`src/rtl/dmem_arbiter.sv`:
```
// ---------------------------------------------------------------------------
// dmem_arbiter
//
// Two-port arbiter and sequencer for a single-ported, byte-addressed data
// memory that acts on the falling clock edge (one read or one write per
// cycle). Port 0 is the processor load/store path, port 1 the loader/DMA
// path. One requester is granted at a time. Misaligned or out-of-range
// accesses are rejected without touching memory.
//
// Build option:
//   DMEM_ARB_RR_EN  defined   -> round-robin tie breaking (reset favours 0)
//                   undefined -> fixed priority, port 0 always wins ties
//
// Ports:
//   clk, reset            clock, synchronous active-high reset
//   req0/req1             access request per port
//   we0/we1               1 = write, 0 = read
//   addr0/addr1           byte address
//   wdata0/wdata1         write data
//   gnt0/gnt1             one-cycle pulse: request accepted, inputs latched
//   done0/done1           one-cycle pulse: access complete
//   err0/err1             high together with done when access was rejected
//   rdata                 read word, valid while any done is high
//   mem_address           memory address
//   mem_write_data        memory write data
//   mem_read, mem_write   memory strobes (never both high)
//   mem_read_data         memory read data (produced at the negedge)
// ---------------------------------------------------------------------------
module dmem_arbiter #(
  parameter int MEM_WORDS = 256
) (
  input  logic        clk,
  input  logic        reset,
  input  logic        req0,
  input  logic        req1,
  input  logic        we0,
  input  logic        we1,
  input  logic [31:0] addr0,
  input  logic [31:0] addr1,
  input  logic [31:0] wdata0,
  input  logic [31:0] wdata1,
  output logic        gnt0,
  output logic        gnt1,
  output logic        done0,
  output logic        done1,
  output logic        err0,
  output logic        err1,
  output logic [31:0] rdata,
  output logic [31:0] mem_address,
  output logic [31:0] mem_write_data,
  output logic        mem_read,
  output logic        mem_write,
  input  logic [31:0] mem_read_data
);

  // Highest legal word-aligned byte address.
  localparam logic [31:0] LAST_ADDR = 32'(4 * MEM_WORDS - 4);

  typedef enum logic [1:0] {
    ST_IDLE   = 2'd0,
    ST_ACCESS = 2'd1,
    ST_RESP   = 2'd2
  } state_t;

  state_t      state_q;
  logic        port_q;       // port index of the command in flight
  logic        we_q;         // direction of the command in flight
  logic        prio_q;       // 1 = port 1 wins the next tie
  logic        gnt0_q, gnt1_q;
  logic        done0_q, done1_q;
  logic        err0_q, err1_q;
  logic [31:0] rdata_q;
  logic [31:0] mem_address_q;
  logic [31:0] mem_write_data_q;
  logic        mem_read_q, mem_write_q;

  // Arbitration result for the current inputs; only used on cycles where
  // the FSM is able to accept a new command (IDLE or RESP).
  logic        win_d;
  logic        sel_we_d;
  logic [31:0] sel_addr_d;
  logic [31:0] sel_wdata_d;
  logic        valid_d;
  logic        prio_d;

  always_comb begin
    win_d       = (req0 && req1) ? prio_q : req1;
    sel_we_d    = win_d ? we1    : we0;
    sel_addr_d  = win_d ? addr1  : addr0;
    sel_wdata_d = win_d ? wdata1 : wdata0;
    valid_d     = (sel_addr_d[1:0] == 2'b00) && (sel_addr_d <= LAST_ADDR);
`ifdef DMEM_ARB_RR_EN
    // The port just granted yields the next tie.
    prio_d      = ~win_d;
`else
    prio_d      = 1'b0;
`endif
  end

  always_ff @(posedge clk) begin
    if (reset) begin
      state_q          <= ST_IDLE;
      port_q           <= 1'b0;
      we_q             <= 1'b0;
      prio_q           <= 1'b0;
      gnt0_q           <= 1'b0;
      gnt1_q           <= 1'b0;
      done0_q          <= 1'b0;
      done1_q          <= 1'b0;
      err0_q           <= 1'b0;
      err1_q           <= 1'b0;
      rdata_q          <= 32'd0;
      mem_address_q    <= 32'd0;
      mem_write_data_q <= 32'd0;
      mem_read_q       <= 1'b0;
      mem_write_q      <= 1'b0;
    end else begin
      // All handshake pulses and strobes last a single cycle.
      gnt0_q      <= 1'b0;
      gnt1_q      <= 1'b0;
      done0_q     <= 1'b0;
      done1_q     <= 1'b0;
      err0_q      <= 1'b0;
      err1_q      <= 1'b0;
      mem_read_q  <= 1'b0;
      mem_write_q <= 1'b0;

      case (state_q)
        ST_ACCESS: begin
          // Memory has acted at the mid-cycle negedge; close the access.
          state_q <= ST_RESP;
          done0_q <= ~port_q;
          done1_q <= port_q;
          if (!we_q) begin
            rdata_q <= mem_read_data;
          end
        end

        default: begin
          // IDLE and RESP both arbitrate, so back-to-back commands never
          // pass through IDLE.
          if (req0 || req1) begin
            port_q <= win_d;
            we_q   <= sel_we_d;
            prio_q <= prio_d;
            gnt0_q <= ~win_d;
            gnt1_q <= win_d;
            if (valid_d) begin
              state_q          <= ST_ACCESS;
              mem_address_q    <= sel_addr_d;
              mem_write_data_q <= sel_wdata_d;
              mem_read_q       <= ~sel_we_d;
              mem_write_q      <= sel_we_d;
            end else begin
              // Rejected: respond immediately, memory is never strobed.
              state_q <= ST_RESP;
              done0_q <= ~win_d;
              done1_q <= win_d;
              err0_q  <= ~win_d;
              err1_q  <= win_d;
            end
          end else begin
            state_q <= ST_IDLE;
          end
        end
      endcase
    end
  end

  assign gnt0           = gnt0_q;
  assign gnt1           = gnt1_q;
  assign done0          = done0_q;
  assign done1          = done1_q;
  assign err0           = err0_q;
  assign err1           = err1_q;
  assign rdata          = rdata_q;
  assign mem_address    = mem_address_q;
  assign mem_write_data = mem_write_data_q;
  assign mem_read       = mem_read_q;
  assign mem_write      = mem_write_q;

endmodule
```
`config.mk`:
```
export PLATFORM = asap7
export DESIGN_NAME = dmem_arbiter
export DESIGN_NICKNAME = d
export VERILOG_FILES = /design/src/rtl/dmem_arbiter.sv
export SDC_FILE = /design/constraint.sdc
export NUM_CORES = 1
export LEC_CHECK = 0
export ABC_CLOCK_PERIOD_IN_PS = 330
export BUFFER_PORTS_ARGS = -buffer_cell BUFx4_ASAP7_75t_R
export CORE_MARGIN = 1
export CORE_UTILIZATION = 50
export CORNER = BC
export DETAILED_ROUTE_END_ITERATION = 7
export GPL_TIMING_DRIVEN = 0
export PLACE_DENSITY = 0.88
export SYNTH_ARGS = -nofsm -noshare
export SYNTH_HDL_FRONTEND = slang
export SYNTH_SLANG_ARGS = --single-unit
export TNS_END_PERCENT = 10
```
`constraint.sdc`:
```
# times in ps, capacitances in fF
create_clock -name clk -period 330 [get_ports clk]
set_input_delay 16.5 -clock clk [delete_from_list [all_inputs] [get_ports clk]]
set_output_delay 16.5 -clock clk [all_outputs]
set_load 3 [all_outputs]
```
Word level (Yosys, flattened, before mapping)
Index checks and enable logic that the tools add are counted.

storage, ports and cells
  word-level logic and storage cells = 47
  output and inout bits = 104
  register bits = 108

operators by class
  reductions and logical operators = 10
  magnitude comparators = 1
  mux-type cells = 13
  bitwise operators = 7
  eq/ne operators = 1

operators by type and width
  cell                  count
  $mux 32               2
  $le 32x10->1 const B  1
  $mux 1                8
  $not 1->1             7
  $mux 2                3
  $reduce_and 2->1      2
  $reduce_or 4->1       1
  $reduce_and 3->1      1
  $reduce_or 3->1       1
  $eq 2x1->1 const B    1
  $logic_and 1x1->1     2
  $logic_not 2->1       1
  $reduce_or 2->1       1
  $logic_or 1x1->1      1

Depth between registers and ports, before layout
Gate-level depths: netlist of the first run.

  word-level depth = 8
  depth in mapped cells = 7

Worst setup path before layout of the first run
OpenSTA, ideal clock, no wires.

  kind = reg-to-reg
  start point = register state_q[0]
  end point = register mem_address_q[11], in the netlist mem_address[11]
  path buffers = 1
  data arrival time = 167.3 ps
  cell stages (with the launch flop) = 7
  slack = 151.7 ps
  path through = DFFHQNx1 > INVx1 > AO21x1 > AO21x2 > OAI21x1 > BUFx12f > NOR2x2

on the way
  word-level cells in the longest chain between the ends = 3

ends and longest elaborated chain
  item                        RTL line  text
  start, declared             65        state_t state_q;
  start signal, assigned      102       state_q <= ST_IDLE;
  start signal, assigned      131       state_q <= ST_RESP;
  start signal, assigned      149       state_q <= ST_ACCESS;
  $eq 2x1->1                  128       case (state_q)
  $not 1->1 (no line)         -
  $reduce_and 3->1 (no line)  -
  end signal, assigned        150       mem_address_q <= sel_addr_d;
  end, declared               73        logic [31:0] mem_address_q;

Every way passes these cells.
A chain may end at the register's enable or synchronous reset.

Worst setup path after layout of the first run
  start point = register state_q[0]
  end point = register mem_address_q[14], in the netlist mem_address[14]

The elaborated chain is that of the path after synthesis.

==> run_results.csv, run 1 <==
group,metric,value,unit
run_status,status,"finished clean",
cells_and_area,nets,1113,
clocking,clk_pin_slew,24,ps
synth,synthCells,604,
route,route.m3.wl,993,microns
timing,max_freq,5250,MHz
route,drtAntennaViolNets,0,
grt,gr-usage-all-layers,12.6,%
synth,yosys-top-cells-area,"DFFHQNx1 (42%), AO21x1 (14%), OA211x2 (11%)",
clocking,cts_buffers,9,
route,drtIter0Drc,181,
setup_path,cp.arrival,239,ps
floorplanning,design.portCount,270,
min_path,hp-class,"input pin to flip-flop",
setup_path,start_kind,"flip-flop",
floorplanning,start_util,51.4,%
timing,drv_slew,0,
floorplanning,num_rows,44,
synth,netlist-cell-type-count,23,
placement,dpl_worst_slack,120,ps
route,vias,6780,
clocking,htreeDepth,3,
cells_and_area,drive_above_1_share,57.1,%
route,drc_errors,0,
route,wl,2130,microns
setup_path,crit_fanout,10,
timing,finalCritPeriodShare,57.7,%
placement,dp_hpwl,1670,microns
setup_path,required,379,ps
timing,hold_violations,0,
synth,ys_seq_elements,108,
synth,synth_top_area_cell,"DFFHQNx1",
route,wl_m2,666,microns
cells_and_area,syn_to_final_growth,49.8,%
floorplanning,core,144,sq um
timing,final.min_clock_period,190,ps
grt,grt_overflow,0,
cells_and_area,mostFrequentLayoutCell,"BUFx4",
synth,ys_seq_area_share,42.5,%
synth,syn_nets,770,
synth,synth_top_area_share,42.5,%
floorplanning,dieArea,201,sq um
synth,syn_area,74.2,sq um
clocking,cts_setup_buffers,0,
clocking,root_buffer,"BUFx4",
timing,worstMarginPinSlew,68.9,ps
setup_path,path_class,"flip-flop to flip-flop",
grt,grt_pass1_wl,3200,microns
timing,setup_viol,0,
setup_path,endpoint_kind,"flip-flop",
synth,synth-main-ff-cell,"DFFHQNx1",
synth,synth_warnings,1,
route,drt-wirelength-per-cell,2.05,microns
route,wl_m4,366,microns
synth,syn_avg_cell_area,0.123,sq um
timing,setup_ws,140,ps
grt,grt_max_degree,20,
clocking,clk_latency,51,ps
power_and_ir_drop,power_density,8470,nW/um^2
cells_and_area,final_cell_mix,"BUFx4 (278), AO21x1 (115), DFFHQNx1 (108)",
cells_and_area,nFillCells,662,
clocking,clock_sinks,108,
placement,place.gp.congestion,0.610,
route,routed_via_density,6.52,
placement,port_buffers,269,
power_and_ir_drop,vdd_ir_drop_max,3240,uV
clocking,cts_tree,"built",
floorplanning,fp.dieW,14.2,microns
floorplanning,die_height,14.2,microns
power_and_ir_drop,leakagePower,78.1,nW
clocking,clockBufferDepth,2,
route,first_pass_iters,4,
synth,async_flop_share,0,%
timing,tns,0,ps
timing,maxSlewHeadroom,78.5,%
timing,rsz0062_at_grt,"false",
grt,first_global_vias,6733,
run,cap_violations,0,
cells_and_area,diodes,0,
timing,clock-skew-final,4.08,ps
-- layout make-up --
| cell class | count | area [sq um] | area share, % |
|---|---|---|---|
| Timing Repair Buffer | 332 | 32.0 | 28.8 |
| Clock buffer | 10 | 1.04 | 0.932 |
| Tap cell | 88 | 2.57 | 2.31 |
| Multi-Input combinational cell | 338 | 33.8 | 30.4 |
| Clock inverter | 6 | 1.28 | 1.15 |
| Buffer | 50 | 4.16 | 3.74 |
| Sequential cell | 108 | 31.5 | 28.3 |
| Inverter | 108 | 4.74 | 4.26 |
-- cell families after synthesis --
logic type,after synthesis,synth area share [%]
AOI/OAI and AO/OA,197,26.9
buffers and inverters,158,12.0
and+or+nand+nor,141,18.6
DFF,108,42.5
-- synthesized netlist by cell type (2+ instances only) --
cell / n
AO32x1: 3
BUFx12f: 2
AND3x1: 43
NOR2x1: 10
NOR2x2: 20
OR2x2: 2
AO211x2: 3
DFFHQNx1: 108
OA211x2: 73
BUFx2: 43
NAND2x1: 4
AND2x2: 45
AO21x1: 115
BUFx3: 4
OR4x1: 15
INVx1: 107
-- power breakdown --
part	switching (mW)	leakage (nW)	total (mW)	internal, mW
sequential	0.00103	17.8	0.492	0.491
clock	0.186	1.30	0.276	0.0905
combinational	0.0607	59.0	0.172	0.112
total	0.247	78.1	0.941	0.693
-- path summary, 6_finish.rpt --
| check | from | to | slack, ps | depth (start not counted) |
|---|---|---|---|---|
| hold / removal | mem_read_data[4] | rdata[4] | 2 | 3 |
| setup reg to reg | state_q[0] | mem_address[14] | 140 | 6 |
| hold reg to reg | mem_address[31] | mem_address[31] | 38 | 1 |
| setup / recovery | state_q[0] | mem_address[14] | 140 | 6 |
-- critical path, cell delays in order, from the launching register on --
cell and delay, ps:
DFFHQNx1 38, INVx1 14, AO21x1 30, AO21x2 30, OAI21x1 35, BUFx12f 26
NOR2x2 8
-- metal layers --
| metal | up-vias | global-route usage [%] |
|---|---|---|
| M1 | 2699 | - |
| M2 | 3387 | 24.1 |
| M3 | 577 | 24.8 |
| M4 | 115 | 8.46 |
| M5 | 2 | 4.33 |
| M6 | 0 | 0 |
| M7 | - | 0 |
-- flip-flops by register name (all words and copies together), names as in the netlist --
register / count
mem_write: 1
done1: 1
gnt0: 1
port_q: 1
err0: 1
mem_address: 32
mem_write_data: 32
mem_read: 1
err1: 1
gnt1: 1
state_q: 2
done0: 1
rdata: 32
we_q: 1
-- per-stage QoR --
| step | hold slack [ps] | util [%] | instances | total power, mW | instance area, sq um |
|---|---|---|---|---|---|
| after CTS | 0.127 | 76.2 | 1024 | 0.937 | 110 |
| after floorplan | 18.5 | - | 604 | 0.585 | 74.2 |
| final | 2.41 | 77.0 | 1040 | 0.941 | 111 |
| after global routing | -0.271 | 77.0 | 1040 | 0.962 | 111 |
| after detailed placement | 37.4 | 72.2 | 961 | 0.667 | 104 |
| after global placement | 37.4 | 72.2 | 961 | 0.665 | 104 |
-- what timing repair did --
item / CTS / global route
resized for setup: 0 / 0
endpoints found under the hold margin: 39 / 16
hold buffers: 47 / 16
Power figures use the tool's default switching activity.
==> run 2: changes to the inputs <==
--- a/config.mk
+++ b/config.mk
@@ -5,14 +5,15 @@
 export SDC_FILE = /design/constraint.sdc
 export NUM_CORES = 1
 export LEC_CHECK = 0
-export ABC_CLOCK_PERIOD_IN_PS = 330
+export ABC_AREA = 1
+export ABC_CLOCK_PERIOD_IN_PS = 180
 export BUFFER_PORTS_ARGS = -buffer_cell BUFx4_ASAP7_75t_R
 export CORE_MARGIN = 1
 export CORE_UTILIZATION = 50
 export CORNER = BC
 export DETAILED_ROUTE_END_ITERATION = 7
 export GPL_TIMING_DRIVEN = 0
-export PLACE_DENSITY = 0.88
+export PLACE_DENSITY = 0.85
 export SYNTH_ARGS = -nofsm -noshare
 export SYNTH_HDL_FRONTEND = slang
 export SYNTH_SLANG_ARGS = --single-unit
==> constraint.sdc (replaced) <==
# times in ps, capacitances in fF
create_clock -name clk -period 180 [get_ports clk]
set_input_delay 9 -clock clk [delete_from_list [all_inputs] [get_ports clk]]
set_output_delay 9 -clock clk [all_outputs]
set_load 3 [all_outputs]
==> run 2 against run 1 <==
  * Final cell count up 15%
  * Clock skew down 1.0 ps
  * First-iteration DRC count down 35%
  * Largest cell class is now multi-input gates
  * Sequential share of layout area down 4.2 points
  * Hold slack worse by 0.11 ps
  * Synthesized cell count up 15%
  * Die area up 16%
  * Final area up 18%
  * Non-clock buffer count up 61
  * Routed wire length up 11%
  * Register-to-register slack worse by 140 ps
==> run_results.csv, run 2 <==
group,metric,value,unit
run_status,status,"finished clean",
route,wl,2370,microns
power_and_ir_drop,switching_share,26.7,%
grt,grt_pass1_wl,3690,microns
cells_and_area,nets,1256,
grt,gr-usage-all-layers,12.4,%
cells_and_area,diodes,0,
min_path,hp-class,"input pin to flip-flop",
synth,synth_adder_area_share,0,%
cells_and_area,register_area,31.5,sq um
power_and_ir_drop,leakagePower,88.7,nW
grt,first_global_vias,7521,
timing,finalCritPeriodShare,99.5,%
timing,rsz0062_at_grt,"true",
placement,place_inst,1057,
power_and_ir_drop,power_density,14200,nW/um^2
timing,clock-skew-final,3.03,ps
timing,maxSlewHeadroom,83.9,%
floorplanning,fp.dieW,15.3,microns
setup_path,start_kind,"input pin",
power_and_ir_drop,clock_power_share,29.1,%
synth,synth-simple-area-share,29.6,%
cells_and_area,multi_input_area,47.0,sq um
cells_and_area,finalNonFillerCells,1191,
synth,synth_warnings,1,
cells_and_area,syn_to_final_growth,48.2,%
cells_and_area,drive_above_1_share,48.4,%
clocking,clk_latency,49,ps
synth,yosys-top-cells-area,"DFFHQNx1 (36%), NAND3x1 (9.8%), OAI21x1 (8.7%)",
setup_path,required,222,ps
synth,synth_top_area_share,35.7,%
power_and_ir_drop,power,1.85,mW
cells_and_area,final_cell_mix,"BUFx4 (276), BUFx2 (147), INVx1 (118)",
floorplanning,die_height,15.3,microns
placement,port_buffers,267,
setup_path,cp.arrival,221,ps
timing,worstMarginPinSlew,51.4,ps
clocking,cts_buffers,9,
route,drc_errors,0,
setup_path,max_stage_delay,20,ps
setup_path,path_class,"input pin to flip-flop",
clocking,cts_tree,"built",
run,cap_violations,0,
setup_path,critPathMostFrequentCell,"BUFx6f",
synth,synth-main-ff-cell,"DFFHQNx1",
synth,synth_xor_xnor_area_share,0,%
timing,final.min_clock_period,179,ps
synth,ys_seq_elements,108,
synth,syn_area,88.2,sq um
floorplanning,dieArea,233,sq um
route,routed_via_density,6.33,
clocking,htreeDepth,3,
setup_path,endpoint_kind,"flip-flop",
setup_path,crit_path_top_delay_cell,"AND3x4",
route,drt-wirelength-per-cell,1.99,microns
setup_path,crit_fanout,10,
power_and_ir_drop,vdd_ir_drop_max,5660,uV
synth,ys_seq_area_share,35.7,%
route,vias,7543,
grt,grt_max_degree,18,
timing,drv_slew,0,
timing,setup_viol,0,
floorplanning,design.portCount,270,
setup_path,cp_cell_sequence,"BUFx4 -> BUFx6f -> NAND2x2 -> BUFx6f -> OAI21x1 -> NOR2x1 -> NAND2x1 -> NOR2x1 -> NAND2x1 -> NOR2x2 -> NAND2x2 -> BUFx6f -> AND3x4",
timing,hold_violations,0,
power_and_ir_drop,p_sw,0.494,mW
synth,syn_nets,860,
synth,synth_top_area_cell,"DFFHQNx1",
synth,syn_avg_cell_area,0.127,sq um
cells_and_area,nFillCells,777,
route,drtIter0Drc,117,
power_and_ir_drop,p_seq_share,48.7,%
placement,place.gp.congestion,0.569,
route,first_pass_iters,3,
clocking,root_buffer,"BUFx4",
floorplanning,start_util,51.4,%
floorplanning,num_rows,48,
floorplanning,core,171,sq um
setup_path,path_buf_inv,4,
timing,setup_ws,0.880,ps
grt,grt_overflow,0,
synth,synth_common_cells,"INVx1 (119), DFFHQNx1 (108), NAND2x1 (68)",
clocking,clk_pin_slew,22,ps
clocking,clock_sinks,108,
synth,synth_comb_area_leader,"simple AND/OR/NAND/NOR gates",
synth,yosysMostFrequentCell,"INVx1",
timing,timing.hold.ws,2.29,ps
clocking,clockBufferDepth,2,
timing,max_freq,5580,MHz
synth,synthCells,694,
route,drtAntennaViolNets,0,
synth,async_flop_share,0,%
power_and_ir_drop,combPwrFrac,22.2,%
placement,dp_hpwl,1750,microns
synth,netlist-cell-type-count,24,
synth,synth_compound_area_share,23.2,%
setup_path,critical_path.top_delay_family,"simple AND/OR/NAND/NOR gates",
power_and_ir_drop,intPower,1.36,mW
cells_and_area,mostFrequentLayoutCell,"BUFx4",
placement,dpl_worst_slack,-67.2,ps
## run 2: per-layer routing
layer	vias to the layer above	share of wire [%]	track usage, %	wire length (microns)
M7	-	0	0	0
M6	0	0	0	0
M1	3038	-	-	-
M5	2	6.6	4.88	157
M3	497	48	25.6	1140
M2	3843	32	24.6	753
M4	163	13	5.62	319
## run 2: what timing repair did
item	in CTS	in global routing
pin swaps	3	3
hold buffers	110	0
hold endpoints to repair	78	0
setup buffers	6	1
endpoints found under the setup margin	67	94
gates resized for setup	17	19
gates cloned	0	1
## run 2: final cells by class
| type | count | share of cell area, % |
|---|---|---|
| multi-input cells | 408 | 36.0 |
| repair buffers | 385 | 27.6 |
| flip-flops and latches | 108 | 24.1 |
| plain buffers | 58 | 4.50 |
| inverters | 120 | 4.12 |
| well taps | 96 | 2.14 |
| clock buffers | 13 | 1.17 |
| clock inverters | 3 | 0.413 |
## run 2: final timing paths
kind	slack [ps]	cells after the start	endpoint	start
max	0.9	13	mem_address[29]	req1
min	2	4	port_q	reset
max reg2reg	3	8	mem_address[29]	state_q[0]
min reg2reg	42	2	mem_address[1]	mem_address[1]
## run 2: power groups by stage
stage                     Clock (mW)  Combinational (mW)  Sequential, mW
after floorplan                    0               0.194           0.939
after global placement             0               0.346           0.939
after detailed placement           0               0.348           0.939
after CTS                      0.541               0.407           0.902
after global routing           0.567               0.427           0.903
final                          0.539               0.412           0.903
## run 2: stage by stage
| step | cell area [sq um] | setup TNS (ps) | util [%] |
|---|---|---|---|
| after floorplan | 88.9 | -1662 | - |
| after global placement | 119 | -4310 | 69.4 |
| after detailed placement | 119 | -4425 | 69.4 |
| after CTS | 130 | 0 | 75.8 |
| after global routing | 131 | -41.0 | 76.2 |
| final | 131 | 0 | 76.2 |
## run 2: kinds of logic after synthesis
family / after synthesis
DFF: 108
AOI/OAI and AO/OA: 186
and+or+nand+nor: 222
buffers and inverters: 178
## run 2: worst reg2reg max path, stage by stage, from the launching register on
cell	delay [ps]
DFFHQNx1	38
INVx1	11
AND2x4	18
AO21x1	15
BUFx6f	18
INVx5	11
NAND2x2	15
BUFx6f	22
AND3x4	23
==> run 3: changes to the inputs <==
--- a/config.mk
+++ b/config.mk
@@ -9,11 +9,11 @@
 export ABC_CLOCK_PERIOD_IN_PS = 180
 export BUFFER_PORTS_ARGS = -buffer_cell BUFx4_ASAP7_75t_R
 export CORE_MARGIN = 1
-export CORE_UTILIZATION = 50
+export CORE_UTILIZATION = 51
 export CORNER = BC
 export DETAILED_ROUTE_END_ITERATION = 7
 export GPL_TIMING_DRIVEN = 0
-export PLACE_DENSITY = 0.85
+export PLACE_DENSITY = 0.87
 export SYNTH_ARGS = -nofsm -noshare
 export SYNTH_HDL_FRONTEND = slang
 export SYNTH_SLANG_ARGS = --single-unit
==> run 3 against run 2 <==
  * Clock skew up 0.34 ps
  * Routed wire length fell by 1.8%
  * Largest cell class unchanged
  * Sequential cell count did not move
  * Hold slack got worse by 0.61 ps
  * Sequential power barely moved
  * Critical path depth unchanged
  * First-iteration DRC count is 4.3% lower
  * Count of clock-buffer cells in the layout down 1
  * Global-route usage about the same
  * Combinational power barely moved
  * Die area is 1.7% lower
==> run_results.csv, run 3 (synthesis gave the netlist of run 2 again) <==
group,metric,value,unit
run_status,status,"finished clean",
route,vias,7513,
floorplanning,die_height,15.1,microns
timing,max_freq,5580,MHz
cells_and_area,layout.core_utilization,77.1,%
clocking,cts_buffers,9,
cells_and_area,mostFrequentLayoutCell,"BUFx4",
setup_path,start_kind,"input pin",
floorplanning,fp.dieW,15.1,microns
route,drt-wirelength-per-cell,1.96,microns
route,first_pass_iters,4,
setup_path,ff2ff_setup_slack,1,ps
setup_path,endpoint_kind,"flip-flop",
setup_path,crit_path_top_delay_cell,"BUFx4f",
clocking,clockBufferDepth,2,
floorplanning,design.portCount,270,
placement,dpl_worst_slack,-67.8,ps
route,wl,2330,microns
placement,place.gp.congestion,0.564,
timing,finalCritPeriodShare,99.5,%
cells_and_area,finalNonFillerCells,1187,
setup_path,cp.arrival,221,ps
timing,setup_ws,0.926,ps
floorplanning,dieArea,229,sq um
grt,first_global_vias,7316,
timing,final.min_clock_period,179,ps
timing,maxSlewHeadroom,82.6,%
timing,drv_slew,0,
timing,hold_violations,0,
setup_path,critical_path.top_delay_family,"simple AND/OR/NAND/NOR gates",
placement,dp_hpwl,1720,microns
setup_path,required,222,ps
setup_path,path_buf_inv,4,
clocking,clk_latency,50,ps
clocking,root_buffer,"BUFx4",
cells_and_area,drive_above_1_share,48.2,%
power_and_ir_drop,power_density,14600,nW/um^2
setup_path,crit_start,"req1",
route,route.m3.wl,1100,microns
timing,worstMarginPinSlew,55.6,ps
min_path,hp-class,"input pin to flip-flop",
min_path,min_from,"wdata0[0]",
route,routed_via_density,6.33,
route,drc_errors,0,
route,drtIter0Drc,112,
setup_path,reg2reg_depth,8,
grt,gr-usage-all-layers,12.4,%
setup_path,crit_path_end,"mem_address[24]",
cells_and_area,diodes,0,
setup_path,crit_fanout,10,
cells_and_area,final_cell_mix,"BUFx4 (276), BUFx2 (144), INVx1 (118)",
timing,clock-skew-final,3.37,ps
power_and_ir_drop,leakagePower,88.7,nW
cells_and_area,nets,1252,
setup_path,r2r-start,"state_q[0]",
route,wl_m4,318,microns
placement,port_buffers,267,
grt,grt_max_degree,19,
grt,grt_pass1_wl,3660,microns
clocking,cts_tree,"built",
cells_and_area,nFillCells,738,
setup_path,cp_cell_sequence,"BUFx4 -> INVx1 -> BUFx4f -> OAI21x1 -> NAND2x1 -> NOR2x1 -> NAND2x1 -> NOR2x1 -> NAND2x1 -> NOR2x2 -> NAND2x2 -> BUFx6f -> AND3x4",
setup_path,max_stage_delay,22,ps
floorplanning,num_rows,48,
clocking,htreeDepth,3,
setup_path,critPathMostFrequentCell,"NAND2x1",
setup_path,r2r-end,"mem_address[24]",
floorplanning,core,169,sq um
clocking,clk_pin_slew,22,ps
cells_and_area,syn_to_final_growth,48.1,%
placement,place_inst,1057,
run,cap_violations,0,
floorplanning,start_util,52.0,%
timing,rsz0062_at_grt,"true",
setup_path,worstSetupPathDepth,13,
grt,grt_overflow,0,
power_and_ir_drop,vdd_ir_drop_max,5820,uV
route,drtAntennaViolNets,0,
setup_path,path_class,"input pin to flip-flop",
clocking,clock_sinks,108,
timing,setup_viol,0,
route,wl_m2,765,microns
## run 3: cell types whose count changed in the layout (fill, tap and decap cells not counted), sizes merged
cell  previous run  this run
INV            122       123
BUF            456       451
## run 3: metal layers
| layer | vias to the layer above | share of wire, % | track usage [%] |
|---|---|---|---|
| M2 | 3800 | 33 | 25.4 |
| M4 | 144 | 14 | 5.59 |
| M3 | 539 | 47 | 25.3 |
| M6 | 0 | 0 | 0 |
| M7 | - | 0 | 0 |
| M1 | 3030 | - | - |
| M5 | 0 | 6.2 | 4.58 |
## run 3: worst min-delay path by stage
stage	end	slack, ps	cells after the start
2_1_floorplan	rdata[0]	20	1
3_3_place_gp	rdata[22]	37	2
3_5_place_dp	rdata[16]	37	2
4_1_cts	mem_write_data[0]	0.2	4
5_1_grt	mem_write_data[0]	0.9	4
6_report	mem_write_data[0]	2	4
## run 3: repair_timing
item,in CTS,in global routing
resized for setup,16,15
hold buffers,107,1
setup buffers,6,0
setup endpoints to repair,67,90
gates cloned,0,0
pin swaps,3,5
endpoints found under the hold margin,76,1
## run 3: through the flow
step | hold WS (ps) | total power [mW] | instance area [sq um] | TNS, ps
global route | 0.891 | 1.94 | 131 | -66.4
finish | 1.69 | 1.90 | 131 | 0
global placement | 36.8 | 1.29 | 119 | -4307
detailed placement | 36.9 | 1.29 | 119 | -4403
floorplan | 20.1 | 1.13 | 88.9 | -1662
CTS | 0.185 | 1.90 | 130 | -0.0127
## run 3: cell type report
cell class | count | area (sq um) | share of cell area (%)
Buffer | 58 | 5.92 | 4.53
Clock buffer | 12 | 1.71 | 1.31
Clock inverter | 4 | 0.612 | 0.469
Inverter | 120 | 5.37 | 4.11
Multi-Input combinational cell | 408 | 47.0 | 36.0
Sequential cell | 108 | 31.5 | 24.1
Tap cell | 96 | 2.80 | 2.14
Timing Repair Buffer | 381 | 35.7 | 27.3
## run 3: where the power goes
group	internal (mW)	total [mW]	switching [mW]
Combinational	0.234	0.413	0.179
Clock	0.264	0.589	0.325
Sequential	0.900	0.902	0.00219
## run 3: worst min-delay path, cell delays in order
cell	delay, ps
BUFx4	16
AO21x1	18
NAND3x1	14
AOI21x1	7
